<file path="src/rtl/conv_operand_sequencer.sv">
// Operand streamer for the CONV/MAC datapath: walks the output/channel/tap loop nest and
// emits one a beat (feature, zero-padded) then one b beat (weight) per tap. Optional perf counters: CONV_SEQ_PERF_EN.
module conv_operand_sequencer #(
  parameter int IO_DATA_WIDTH      = 16,
  parameter int FEATURE_MAP_WIDTH  = 128,
  parameter int FEATURE_MAP_HEIGHT = 128,
  parameter int INPUT_NB_CHANNELS  = 2,
  parameter int OUTPUT_NB_CHANNELS = 16,
  parameter int KERNEL_SIZE        = 3,
  parameter int STRIDE             = 1,
  parameter int ADDR_WIDTH         = 20
) (
  input  logic                     clk,
  input  logic                     arst_n_in,
  input  logic                     start,
  input  logic                     conv_mode,
  output logic                     running,
  output logic                     done,
  output logic                     fm_rd_en,
  output logic [ADDR_WIDTH-1:0]    fm_addr,
  input  logic [IO_DATA_WIDTH-1:0] fm_rdata,
  output logic                     k_rd_en,
  output logic [ADDR_WIDTH-1:0]    k_addr,
  input  logic [IO_DATA_WIDTH-1:0] k_rdata,
  output logic [IO_DATA_WIDTH-1:0] a_input,
  output logic                     a_valid,
  input  logic                     a_ready,
  output logic [IO_DATA_WIDTH-1:0] b_input,
  output logic                     b_valid,
  input  logic                     b_ready
`ifdef CONV_SEQ_PERF_EN
  ,
  output logic [31:0]              perf_cycles,
  output logic [31:0]              perf_stalls
`endif
);

  // state  | meaning
  // IDLE   | waiting for start
  // RD_A   | fm read strobe for current tap (skipped when padded)
  // CAP_A  | capture fm word (or 0) into a_input, raise a_valid
  // HOLD_A | hold a beat until a_ready
  // RD_B   | kernel read strobe
  // CAP_B  | capture kernel word into b_input, raise b_valid
  // HOLD_B | hold b beat until b_ready, then advance loop counters
  // FIN    | one-cycle done pulse

  localparam int W   = FEATURE_MAP_WIDTH;
  localparam int H   = FEATURE_MAP_HEIGHT;
  localparam int CI  = INPUT_NB_CHANNELS;
  localparam int CO  = OUTPUT_NB_CHANNELS;
  localparam int K   = KERNEL_SIZE;
  localparam int AW  = ADDR_WIDTH;
  localparam int OW  = (W + STRIDE - 1) / STRIDE;
  localparam int OH  = (H + STRIDE - 1) / STRIDE;
  localparam int MWH = (W > H) ? W : H;
  localparam int CW  = $clog2(MWH) + 2;
  localparam int KW  = $clog2(K) + 1;
  localparam int CIW = $clog2(CI) + 1;
  localparam int COW = $clog2(CO) + 1;
  localparam logic signed [CW-1:0] W_S = CW'(W);
  localparam logic signed [CW-1:0] H_S = CW'(H);

  typedef enum logic [2:0] {IDLE, RD_A, CAP_A, HOLD_A, RD_B, CAP_B, HOLD_B, FIN} state_t;
  state_t state_q, state_d;

  logic           mode_q;
  logic [CW-1:0]  ox_q, oy_q;
  logic [CIW-1:0] inch_q;
  logic [COW-1:0] outch_q;
  logic [KW-1:0]  ky_q, kx_q;

  logic [KW-1:0]         kmax;
  logic [CW-1:0]         half;
  logic signed [CW-1:0]  ix, iy;
  logic                  in_bounds;
  logic [AW-1:0]         kdim, fm_addr_c, k_addr_c;
  logic kx_last, ky_last, outch_last, inch_last, oy_last, ox_last, last_tap;

  // Matmul collapses the kernel to a single centred tap, which also removes all padding.
  assign kmax = mode_q ? KW'(K - 1) : '0;
  assign half = mode_q ? CW'(K / 2) : '0;
  assign kdim = mode_q ? AW'(K) : AW'(1);

  assign ix = ox_q * CW'(STRIDE) + CW'(kx_q) - half;
  assign iy = oy_q * CW'(STRIDE) + CW'(ky_q) - half;
  assign in_bounds = !ix[CW-1] && (ix < W_S) && !iy[CW-1] && (iy < H_S);

  assign fm_addr_c = (AW'($unsigned(iy)) * AW'(W) + AW'($unsigned(ix))) * AW'(CI) + AW'(inch_q);
  assign k_addr_c  = ((AW'(ky_q) * kdim + AW'(kx_q)) * AW'(CI) + AW'(inch_q)) * AW'(CO)
                     + AW'(outch_q);

  assign kx_last    = (kx_q == kmax);
  assign ky_last    = (ky_q == kmax);
  assign outch_last = (outch_q == COW'(CO - 1));
  assign inch_last  = (inch_q == CIW'(CI - 1));
  assign oy_last    = (oy_q == CW'(OH - 1));
  assign ox_last    = (ox_q == CW'(OW - 1));
  assign last_tap   = kx_last && ky_last && outch_last && inch_last && oy_last && ox_last;

  assign fm_addr = fm_rd_en ? fm_addr_c : '0;
  assign k_addr  = k_rd_en ? k_addr_c : '0;

  always_ff @(posedge clk or negedge arst_n_in) begin
    if (!arst_n_in) state_q <= IDLE;
    else            state_q <= state_d;
  end

  always_comb begin
    state_d  = state_q;
    fm_rd_en = 1'b0;
    k_rd_en  = 1'b0;
    done     = 1'b0;
    case (state_q)
      IDLE:    if (start) state_d = RD_A;
      RD_A:    begin fm_rd_en = in_bounds; state_d = CAP_A; end
      CAP_A:   state_d = HOLD_A;
      HOLD_A:  if (a_ready) state_d = RD_B;
      RD_B:    begin k_rd_en = 1'b1; state_d = CAP_B; end
      CAP_B:   state_d = HOLD_B;
      HOLD_B:  if (b_ready) state_d = last_tap ? FIN : RD_A;
      FIN:     begin done = 1'b1; state_d = IDLE; end
      default: state_d = IDLE;
    endcase
  end

  always_ff @(posedge clk or negedge arst_n_in) begin
    if (!arst_n_in) begin
      mode_q  <= 1'b0;
      ox_q    <= '0;
      oy_q    <= '0;
      inch_q  <= '0;
      outch_q <= '0;
      ky_q    <= '0;
      kx_q    <= '0;
      running <= 1'b0;
      a_input <= '0;
      a_valid <= 1'b0;
      b_input <= '0;
      b_valid <= 1'b0;
    end else begin
      case (state_q)
        IDLE: if (start) begin
          mode_q  <= conv_mode;
          ox_q    <= '0;
          oy_q    <= '0;
          inch_q  <= '0;
          outch_q <= '0;
          ky_q    <= '0;
          kx_q    <= '0;
          running <= 1'b1;
        end
        CAP_A: begin
          a_input <= in_bounds ? fm_rdata : '0;
          a_valid <= 1'b1;
        end
        HOLD_A: if (a_ready) a_valid <= 1'b0;
        CAP_B: begin
          b_input <= k_rdata;
          b_valid <= 1'b1;
        end
        HOLD_B: if (b_ready) begin
          b_valid <= 1'b0;
          if (!kx_last) kx_q <= kx_q + 1'b1;
          else begin
            kx_q <= '0;
            if (!ky_last) ky_q <= ky_q + 1'b1;
            else begin
              ky_q <= '0;
              if (!outch_last) outch_q <= outch_q + 1'b1;
              else begin
                outch_q <= '0;
                if (!inch_last) inch_q <= inch_q + 1'b1;
                else begin
                  inch_q <= '0;
                  if (!oy_last) oy_q <= oy_q + 1'b1;
                  else begin
                    oy_q <= '0;
                    ox_q <= ox_last ? '0 : ox_q + 1'b1;
                  end
                end
              end
            end
          end
        end
        FIN: running <= 1'b0;
        default: ;
      endcase
    end
  end

`ifdef CONV_SEQ_PERF_EN
  logic stall;
  assign stall = ((state_q == HOLD_A) && !a_ready) || ((state_q == HOLD_B) && !b_ready);

  always_ff @(posedge clk or negedge arst_n_in) begin
    if (!arst_n_in) begin
      perf_cycles <= '0;
      perf_stalls <= '0;
    end else if ((state_q == IDLE) && start) begin
      perf_cycles <= '0;
      perf_stalls <= '0;
    end else begin
      if (running && (perf_cycles != '1)) perf_cycles <= perf_cycles + 32'd1;
      if (stall && (perf_stalls != '1))   perf_stalls <= perf_stalls + 32'd1;
    end
  end
`endif

endmodule

</file>
<file path="config.mk">
export PLATFORM = ihp-sg13g2
export DESIGN_NAME = conv_operand_sequencer
export DESIGN_NICKNAME = d
export VERILOG_FILES = /design/src/rtl/conv_operand_sequencer.sv
export SDC_FILE = /design/constraint.sdc
export NUM_CORES = 1
export LEC_CHECK = 0
export BUFFER_PORTS_ARGS = -buffer_cell sg13g2_buf_1
export CAP_MARGIN = 40
export CORE_MARGIN = 20
export CORE_UTILIZATION = 54
export CTS_CLUSTER_SIZE = 5
export DETAILED_ROUTE_END_ITERATION = 6
export GPL_TIMING_DRIVEN = 0
export HOLD_SLACK_MARGIN = 0.1
export PLACE_DENSITY_LB_ADDON = 0.3
export SYNTH_ARGS = -nofsm -noshare
export SYNTH_HDL_FRONTEND = slang
export SYNTH_SLANG_ARGS = --single-unit
</file>
<file path="constraint.sdc">
create_clock -name clk -period 5.4 [get_ports clk]
set_clock_uncertainty 0.2 [all_clocks]
set_input_delay 0.27 -clock clk [delete_from_list [all_inputs] [get_ports clk]]
set_output_delay 0.27 -clock clk [all_outputs]
set_load 0.01 [all_outputs]
</file>
# Word-level counts from Yosys, hierarchy flattened
# Index checks and enable logic that the tools add are counted.
# word_totals
register_bits	70
input_bits	38
out_inout_bits	78
wordCells	135
# op_classes
add_sub_neg	15
mul	1
order_cmp	2
n_eq_ne	21
muxes	57
n_reduce_logical	26
# ops
operator	n
$mux 9	14
$pmux 9 s2	2
$mux 3	10
$mux 5	5
$pmux 3 s8	1
$add 18x2->19	1
$mux 19	1
$add 9x1->9 const B	2
$add 9x3->9	2
$eq 9x7->1 const B	2
$lt 9x9->1 const B	2
$sub 9x1->9	2
$add 16x9->17	1
$mux 16	1
$mux 2	8
$ne 2x2->1 const B	8
$add 12x5->13	1
$mux 13	1
$eq 3x3->1 const B	4
$pmux 3 s2	2
$pmux 5 s2	1
$add 7x2->8	1
$logic_and 1x1->1	8
$reduce_and 2->1	4
22 further kinds	38

# Logic depth before layout (Yosys ltp)
# Gate-level depths: netlist of the first run.
# logic_depth
word_depth	10
ltp_mapped	15

# Least setup slack after synthesis of the first run
# OpenSTA, ideal clock, no wires.
# synth_path
path_kind	reg2out
start	register kx_q[2]
end	output port fm_addr[14]
t_arrival_ns	1.844
required_time_ns	4.930
slack_ns	3.086
path_stages_with_launch	13
path_buffers	2
path_cell_list	dfrbpq_1 buf_16 xor2_1 o21ai_1 nor4_2 or3_2 nand4_1 nor4_2 a21o_1 buf_8 nand4_1 xnor2_1 nor2_2
# synth_via
elab_chain_cells	8
# synth_rtl
element	line_no	rtl
start, declared	71	logic [KW-1:0] ky_q, kx_q;
start signal, assigned	164	if (!kx_last) kx_q <= kx_q + 1'b1;
$add 9x3->9 *	85	assign ix = ox_q * CW'(STRIDE) + CW'(kx_q) - half;
$sub 9x1->9 *	85	
parallel branches: the longest is 5 deep, another holds $add 18x2->19	n/a	
$mux 19 *	101	assign fm_addr = fm_rd_en ? fm_addr_c : '0;
end, declared	20	output logic [ADDR_WIDTH-1:0] fm_addr,
# Every way passes the cells marked *.

# Final worst setup path of the first run
# layout_path
start	register mode_q
end	output port fm_addr[4]
# layout_via
elab_chain_cells	8
# layout_rtl
element	line_no	rtl
start, declared	67	logic mode_q;
start signal, assigned	144	mode_q <= conv_mode;
$mux 1 *	82	assign half = mode_q ? CW'(K / 2) : '0;
parallel branches: the longest is 6 deep, another holds $add 18x2->19	n/a	
$mux 19 *	101	
# Marks and branches as above.

==> metrics.yaml, run 1 <==
drt_wl_total_um: 22030
grt_pass1_wl_um: 34120
crit_path_end_kind: "output pin"
reg2reg_to: "a_input[10]"
hold_path_end: "a_input[6]"
final.min_clock_period_ns: 3.537
status: "complete, but fails checks"
numClockSinks: 70
r2r_cells: 16
syn_to_final_growth_pct: 25.75
startpoint: "mode_q"
crit_type: "flop to output pin"
critPathMaxFanout: 8
rows: 33
timing.final.hold_violations: 0
fill_cells: 755
reg2reg_from: "mode_q"
cts_root_buf: "buf_4"
cts_tree: "built"
dieWidth_um: 169.0
drv_fanout: 1
viasPerCell: 6.031
initial_utilization: 0.5604
drive_gt1_frac: 0.04424
worstMarginPinSlew_ns: 0.4372
r2r_slack_ns: 2.31
critPathLaunchType: "flop"
wl_metal3_um: 8839
synthDistinctLibCells: 35
dpl.cell_count: 786
grt_start_max_net_pins: 17
max-slew-margin-rel: 0.8256
ys_seq_elements: 70
synthSimpleGateAreaFrac: 0.2631
antenna_cells: 0
ys.flop_type: "dfrbpq_1"
synthCells: 632
finalSetupTns_ns: 0
drv_slew: 0
grt_pass1_vias: 5082
ys_warn_count: 1
post-cts-setup-buffer-count: 0
cp.arrival_ns: 3.07
synthMuxAreaShare: 0.05045
synth-compound-area-share: 0.1315
path_clk_slew_ns: 0.04
top_layer: "Metal4"
numPortBuffers: 101
setup-violations-final: 0
drtIter0Drc: 335
syn_area_mm2: 0.008992
yosysSeqAreaShare: 0.3814
final_cells: 859
synth_most_common_cell: "nand2_1"
wl_metal4_um: 1504
whs_ns: 0.09135
place.gp.congestion: 0.5792
wl_per_cell_um: 25.64
die_y_um: 169.0
grtUsageTotal: 0.1046
netlist.area_leader.share: 0.3814
wl_metal2_um: 11680
clk_latency_ns: 0.33
synth_comb_area_leader: "simple AND/OR/NAND/NOR gates"
ir_worst_vdd_v: 0.005785
drcViolationCount: 0
post-route-period-util: 0.6549
nWellTaps: 0
violations: "max-fanout violations"
fmax_ghz: 0.2828
p_per_area_mw_per_mm2: 207.6
maxCapViolCount: 0
cts_buffers: 17
num-nets-final: 889
h-tree-depth: 4
pin_count: 116
gr-total-overflow: 0
synth_top_cell_by_area: "dfrbpq_1"
holdPathStages: 2
hold_class: "flop to flop"
leakage_nw: 371.8
rsz0062_at_grt: "false"
dp_hpwl_um: 15890
drt.antenna.violating_nets: 0
synthXorXnorAreaFrac: 0.09201
synth_common_cells: "76 x nand2_1, 70 x dfrbpq_1, 64 x o21ai_1"
antenna_found_initial: 0
cts_max_path_buffers: 2
dieArea_mm2: 0.02858
cp_data_required_time_ns: 4.93
core-area_mm2: 0.01605
postSynthAreaPerCell_um2: 14.23
ys_top_cells_by_area: "dfrbpq_1 38%, xnor2_1 7.3%, o21ai_1 6.5%"
routed-via-count: 5181
hp-start: "a_input[6]"
first_pass_iters: 4
## repair_timing
item | CTS | global route
endpoints found under the hold margin | 36 | 0
hold buffers | 46 | 0
gates resized for setup | 0 | 0
## through the flow
| stage | power [W] | cell area, um^2 | worst slack, ns | util |
|---|---|---|---|---|
| floorplan | 0.001589 | 9087 | 3.086 | - |
| global placement | 0.001799 | 9820 | 2.580 | 0.6119 |
| detailed placement | 0.001862 | 10110 | 2.237 | 0.6300 |
| CTS | 0.002316 | 11310 | 1.876 | 0.7047 |
| global route | 0.002472 | 11310 | 1.614 | 0.7047 |
| finish | 0.002347 | 11310 | 1.863 | 0.7047 |
## worst max-delay path: stages (launching register included)
cell and delay, ns:
dfrbpq_1 0.17, buf_4 0.10, buf_4 0.10, buf_1 0.18, nor2b_1 0.24, nand4_1 0.26, nor4_1 0.21, xnor2_1 0.10
nor2_1 0.07, o21ai_1 0.05, a22oi_1 0.14, buf_1 0.20, nand3_1 0.23, buf_1 0.18, buf_1 0.11, buf_1 0.19
nor2_1 0.09, buf_1 0.10
## registers in the layout, indices dropped and copies added, names as in the netlist
signal / flops
state_q: 3
outch_q: 5
mode_q: 1
a_input: 16
oy_q: 9
ky_q: 3
kx_q: 3
a_valid: 1
running: 1
inch_q: 2
b_input: 16
ox_q: 9
b_valid: 1
## worst max-delay path by stage
stage	endpoint	slack, ns
after floorplan	fm_addr[14]	3.09
after global placement	fm_addr[9]	2.58
after detailed placement	fm_addr[4]	2.24
after CTS	fm_addr[4]	1.88
after global routing	fm_addr[5]	1.61
final	fm_addr[4]	1.86
## cells by family (layout without fill, tap and decap cells)
group                     Yosys count  count (layout)
muxes                              25              25
xor gates and xnor gates           57              57
and+or+nand+nor                   269             269
AOI/OAI and AO/OA                 122             122
other                               1              14
buffers and inverters              88             302
DFF                                70              70
## layer usage
| metal | global-route usage | vias to the layer above |
|---|---|---|
| Metal2 | 0.2892 | 2357 |
| Metal5 | 0 | - |
| Metal1 | - | 2591 |
| Metal4 | 0.002731 | 0 |
| Metal3 | 0.1448 | 233 |
## power by group
part / internal [W] / switching [W]
registers: 0.000904 / 0.0000465
clock network: 0.000229 / 0.000158
logic: 0.000443 / 0.000567
total: 0.00158 / 0.000771
## area by class of cell
| type | count | area [um^2] | share of cell area |
|---|---|---|---|
| Buffer | 68 | 616.9 | 0.05456 |
| Clock buffer | 17 | 391.9 | 0.03466 |
| Sequential cell | 70 | 3429 | 0.3033 |
| Tie cell | 14 | 101.6 | 0.008986 |
| Timing Repair Buffer | 187 | 1774 | 0.1569 |
| Inverter | 20 | 108.9 | 0.009628 |
| Clock inverter | 10 | 54.43 | 0.004814 |
| Multi-Input combinational cell | 473 | 4830 | 0.4272 |
## cells in the final DEF, fill, tap and decap left out, types with 11 or more instances in the layout
cell type,instances
buf_8,19
a21o_1,15
nand3_1,23
tielo,14
o21ai_1,64
and2_1,14
nor2_1,60
mux2_1,25
nor3_1,17
nand2b_1,17
dlygate4sd3_1,46
xnor2_1,45
dfrbpq_1,70
xor2_1,12
buf_1,197
nand4_1,12
or2_1,11
a21oi_1,35
inv_1,30
nand2_1,76
No activity file was read; power rests on OpenSTA's default activity.
==> inputs of run 2 (changes only) <==
CORE_UTILIZATION = 51   (was 54)
clock period = 3.15 ns   (was 5.4 ns; I/O delays follow)
==> run 2 against run 1 <==
Net effect: the run still ends with max-fanout violations unresolved; final area is 1.6% higher; non-clock buffer count increased by 18; wire length up 3.8%; first-iteration DRC count fell by 6.6%; global-route usage barely moved; count of clock-buffer cells in the layout unchanged; die area up 4.5%; final cell count rose by 2.1%; register-to-register slack got worse by 2.0 ns; sequential share of layout area down 0.48 points; clock power up 68%.
==> metrics.yaml, run 2 (synthesis gave the netlist of run 1 again) <==
final.min_clock_period_ns: 2.966
leakage_nw: 427.3
cts_buffers: 17
violations: "max-fanout violations"
dieArea_mm2: 0.02985
worst_slack_ns: 0.1837
numPortBuffers: 101
core-area_mm2: 0.01703
p_per_area_mw_per_mm2: 356.5
clk_latency_ns: 0.33
p_total_w: 0.004097
critPathMaxFanout: 8
initial_utilization: 0.5281
h-tree-depth: 4
hold_path_end: "ox_q[7]"
drtIter0Drc: 313
status: "complete, but fails checks"
syn_to_final_growth_pct: 27.78
design_area_mm2: 0.01149
cts_tree: "built"
antenna_found_initial: 0
hold_class: "flop to flop"
grt_pass1_vias: 5110
fmax_ghz: 0.3371
grt_start_max_net_pins: 17
final_cells: 877
cp.arrival_ns: 2.61
grtUsageTotal: 0.1050
numClockSinks: 70
first_pass_iters: 5
drv_fanout: 1
path_clk_slew_ns: 0.04
hp-start: "ox_q[8]"
nWellTaps: 0
final_cell_mix: "205 x buf_1, 76 x nand2_1, 70 x dfrbpq_1"
worstMarginPinSlew_ns: 0.4013
drive_gt1_frac: 0.05473
pin_count: 116
die_y_um: 172.8
r2r_cells: 16
holdPathStages: 2
timing.final.hold_violations: 0
reg2reg_to: "a_input[11]"
dpl.cell_count: 787
wl_per_cell_um: 26.06
dp_hpwl_um: 16070
reg_top3: "a_input: 16 flops, b_input: 16 flops"
final_common_cell: "buf_1"
rows: 34
crit_path_end_kind: "output pin"
maxCapViolCount: 0
drt.antenna.violating_nets: 0
fin_util: 0.6749
pre_cts_ws_ns: 0.1831
antenna_cells: 0
cts_root_buf: "buf_4"
num-nets-final: 907
drt_wl_total_um: 22860
routed-via-count: 5359
ir_worst_vdd_v: 0.004246
cts_max_path_buffers: 2
dpl_cell_area_mm2: 0.01012
r2r_slack_ns: 0.35
place.gp.congestion: 0.5698
grt_pass1_wl_um: 34910
max-slew-margin-rel: 0.8400
critPathLaunchType: "flop"
drcViolationCount: 0
gr-total-overflow: 0
viasPerCell: 6.111
post-route-period-util: 0.9417
reg2reg_from: "mode_q"
cp_data_required_time_ns: 2.79
crit_type: "flop to output pin"
drv_slew: 0
setup-violations-final: 0
dieWidth_um: 172.8
## run 2: changes by cell type in the layout (fill, tap and decap cells not counted)
cell / change
a21oi_1: -1
a21oi_2: +1
buf_1: +8
buf_2: +6
buf_4: +2
dlygate4sd3_1: +2
nor2b_1: -1
nor2b_2: +1
## run 2: worst max-delay path by stage
stage | startpoint | to | cells past startpoint
2_1_floorplan | kx_q[2] | fm_addr[14] | 12
3_3_place_gp | mode_q | fm_addr[9] | 15
3_5_place_dp | mode_q | fm_addr[1] | 17
4_1_cts | mode_q | fm_addr[1] | 17
5_1_grt | mode_q | fm_addr[14] | 22
6_report | mode_q | fm_addr[14] | 22
## run 2: routing by layer
layer / global-route usage / vias to the layer above / wire (um)
Metal1: - / 2626 / -
Metal2: 0.2779 / 2421 / 11520
Metal3: 0.1523 / 308 / 9447
Metal4: 0.004944 / 4 / 1857
Metal5: 0 / - / 28
## run 2: worst max-delay path, cell delays in order (launching register included)
cell and delay (ns):
dfrbpq_1 0.17, buf_4 0.10, buf_4 0.09, buf_2 0.13
nor2b_2 0.17, nand4_1 0.10, buf_2 0.11, buf_1 0.07
buf_1 0.07, buf_1 0.07, buf_1 0.07, buf_1 0.06
buf_1 0.06, buf_1 0.06, buf_1 0.07, nand2b_1 0.15
nor2_1 0.11, a21oi_1 0.06, o21ai_1 0.11, nand4_1 0.17
xnor2_1 0.14, nor2_2 0.05, buf_1 0.09
## run 2: where the power goes
group	switching, W	total, W	internal (W)
Combinational	0.00100	0.00181	0.000814
Clock	0.000260	0.000652	0.000392
Sequential	0.0000810	0.00163	0.00155
Total	0.00134	0.00410	0.00276
## run 2: layout make-up
| cell class | count | area [um^2] |
|---|---|---|
| timing repair buffer | 205 | 1940 |
| clock inverter | 10 | 54.43 |
| inverter | 20 | 108.9 |
| clock buffer | 17 | 391.9 |
| buffer | 68 | 626.0 |
| sequential | 70 | 3429 |
| fill | 811 | 5536 |
| tie | 14 | 101.6 |
| multi-input combinational | 473 | 4839 |
## run 2: per-stage QoR
step	TNS, ns	hold slack [ns]
global route	-0.06895	0.1211
global placement	0	0.06995
floorplan	0	0.05307
finish	0	0.1036
CTS	0	0.1012
detailed placement	0	0.07550
## run 2: what timing repair did
item	CTS	global route
setup buffers	1	14
pin swaps	1	9
endpoints found under the setup margin	9	14
gates cloned	0	0
hold buffers	48	0
gates resized for setup	3	8
endpoints found under the hold margin	42	0
==> inputs of run 3 (changes only) <==
CORE_UTILIZATION = 38   (was 51)
==> run 3 against run 2 <==
Net effect: sequential share of layout area decreased by 1.1 points; highest routed layer is now Metal4; critical path depth down 8; the flow still finishes with violations (max-fanout violations); critical endpoint unchanged; hold slack lost 0.0029 ns.
==> metrics.yaml, run 3 (synthesis gave the netlist of run 1 again) <==
status: "complete, but fails checks"
violations: "max-fanout violations"
drcViolationCount: 0
critPathMaxFanout: 8
p_int_w: 0.003159
viasPerCell: 5.756
leakage_nw: 753.3
path_clk_slew_ns: 0.03
drv_fanout: 1
r2r_cells: 18
hold_path_end: "a_valid"
grt_start_max_net_pins: 17
grt_pass1_vias: 5171
crit_path_end_kind: "output pin"
worstMarginPinSlew_ns: 0.4874
die_y_um: 193.8
crit_type: "flop to output pin"
hp-start: "a_valid"
ir_worst_vdd_v: 0.005914
dieArea_mm2: 0.03757
place.gp.congestion: 0.5562
final_cell_mix: "200 x buf_1, 76 x nand2_1, 70 x dfrbpq_1"
drtIter0Drc: 284
rsz0062_at_grt: "false"
setup-violations-final: 0
cts_max_path_buffers: 2
num-nets-final: 908
wl_metal2_um: 11600
pin_count: 116
final_common_cell: "buf_1"
h-tree-depth: 4
wl_metal3_um: 9304
drt_wl_total_um: 21770
gr-total-overflow: 0
syn_to_final_growth_pct: 32.47
cp_cell_sequence: "buf_4 > buf_1 > o21ai_1 > and4_1 > nor4_2 > or3_2 > nand4_1 > nor4_2 > a21o_1 > buf_8 > nand4_1 > xnor2_1 > nor2_2 > buf_1"
dp_hpwl_um: 16430
fin_util: 0.5260
final_cells: 878
switchingPower_w: 0.001352
p_per_area_mw_per_mm2: 378.8
startpoint: "kx_q[0]"
pwr-share-seq: 0.360
reg_top3: "a_input: 16 flops, b_input: 16 flops"
antenna_found_initial: 0
grtUsageTotal: 0.07804
cts_root_buf: "buf_8"
drv_slew: 0
critical-path-top-delay-family: "simple AND/OR/NAND/NOR gates"
switching_share: 0.2997
max-slew-margin-rel: 0.8056
finalSetupTns_ns: 0
cp.arrival_ns: 2.56
numClockSinks: 70
core-area_mm2: 0.02264
cp_data_required_time_ns: 2.79
final.min_clock_period_ns: 2.920
maxCapViolCount: 0
reg2reg_from: "mode_q"
drive_gt1_frac: 0.05239
timing.final.hold_violations: 0
initial_utilization: 0.3971
dieWidth_um: 193.8
numPortBuffers: 101
reg2reg_to: "a_input[12]"
routed-via-count: 5054
wl_metal4_um: 857
slowest_stage: "nor4_2"
rows: 39
wl_per_cell_um: 24.79
first_pass_iters: 4
cts_tree: "built"
dpl.cell_count: 787
r2r_slack_ns: 0.28
holdPathStages: 2
grt_pass1_wl_um: 33330
fmax_ghz: 0.3425
critPathLaunchType: "flop"
antenna_cells: 0
clk_latency_ns: 0.30
nWellTaps: 0
pwr-share-comb: 0.397
p_total_w: 0.004512
drt.antenna.violating_nets: 0
post-route-period-util: 0.9270
critPathMaxStageDelay_ns: 0.30
hold_class: "flop to flop"
clkPwrFrac: 0.243
cts_buffers: 17
crit_buf_inv: 4
[run 3: cell types whose count changed in the layout (fill, tap and decap cells not counted), sizes merged]
cell / delta
buf: -6
dlygate4sd3: +7
[run 3: layer usage]
layer | vias to the layer above | GRT usage | share of wire
Metal5 | - | 0 | 0
Metal4 | 0 | 0.003469 | 0.039
Metal3 | 142 | 0.1229 | 0.43
Metal2 | 2285 | 0.1938 | 0.53
Metal1 | 2627 | - | -
[run 3: power by group through the flow]
stage	registers (W)	logic (W)	clock network, W
after global placement	0.00163	0.00148	0
after floorplan	0.00166	0.00106	0
after CTS	0.00162	0.00175	0.00111
after global routing	0.00164	0.00197	0.00115
final	0.00163	0.00179	0.00109
after detailed placement	0.00163	0.00157	0
[run 3: tightest hold or removal path: cells and delay by family (launching register included)]
| kind | cells | cell delay (ns) |
|---|---|---|
| flip-flops | 1 | 0.18 |
| AND/OR/NAND/NOR | 1 | 0.05 |
| AO/OA/AOI/OAI | 1 | 0.04 |
[run 3: worst max path at each step]
stage                       end  slack, ns  cells past startpoint
floorplan           fm_addr[14]       0.95                     12
global route        fm_addr[14]       0.01                     14
finish              fm_addr[14]       0.23                     14
detailed placement   fm_addr[1]       0.05                     17
global placement     fm_addr[0]       0.36                     15
CTS                  fm_addr[1]       0.01                     18
[run 3: area by class of cell]
cell class | count | area, um^2
tie | 14 | 101.6
fill | 1275 | 10730
timing repair buffer | 206 | 2009
inverter | 20 | 108.9
clock buffer | 17 | 749.3
multi-input combinational | 473 | 4834
buffer | 68 | 626.0
sequential | 70 | 3429
clock inverter | 10 | 54.43
[run 3: timing repair]
| action | in CTS | in global routing |
|---|---|---|
| resized for setup | 3 | 6 |
| hold buffers | 54 | 1 |
| setup buffers | 2 | 7 |
| hold endpoints to repair | 42 | 1 |
| pin swaps | 1 | 5 |
| endpoints found under the setup margin | 13 | 16 |
| cloned | 0 | 0 |
[run 3: through the flow]
| stage | cell area [um^2] | setup slack [ns] | hold WS (ns) |
|---|---|---|---|
| after floorplan | 9087 | 0.9489 | 0.05307 |
| after global placement | 9820 | 0.3634 | 0.07058 |
| after detailed placement | 10120 | 0.05314 | 0.07477 |
| after CTS | 11830 | 0.01189 | 0.1042 |
| after global routing | 11910 | 0.01092 | 0.1160 |
| final | 11910 | 0.2300 | 0.1008 |
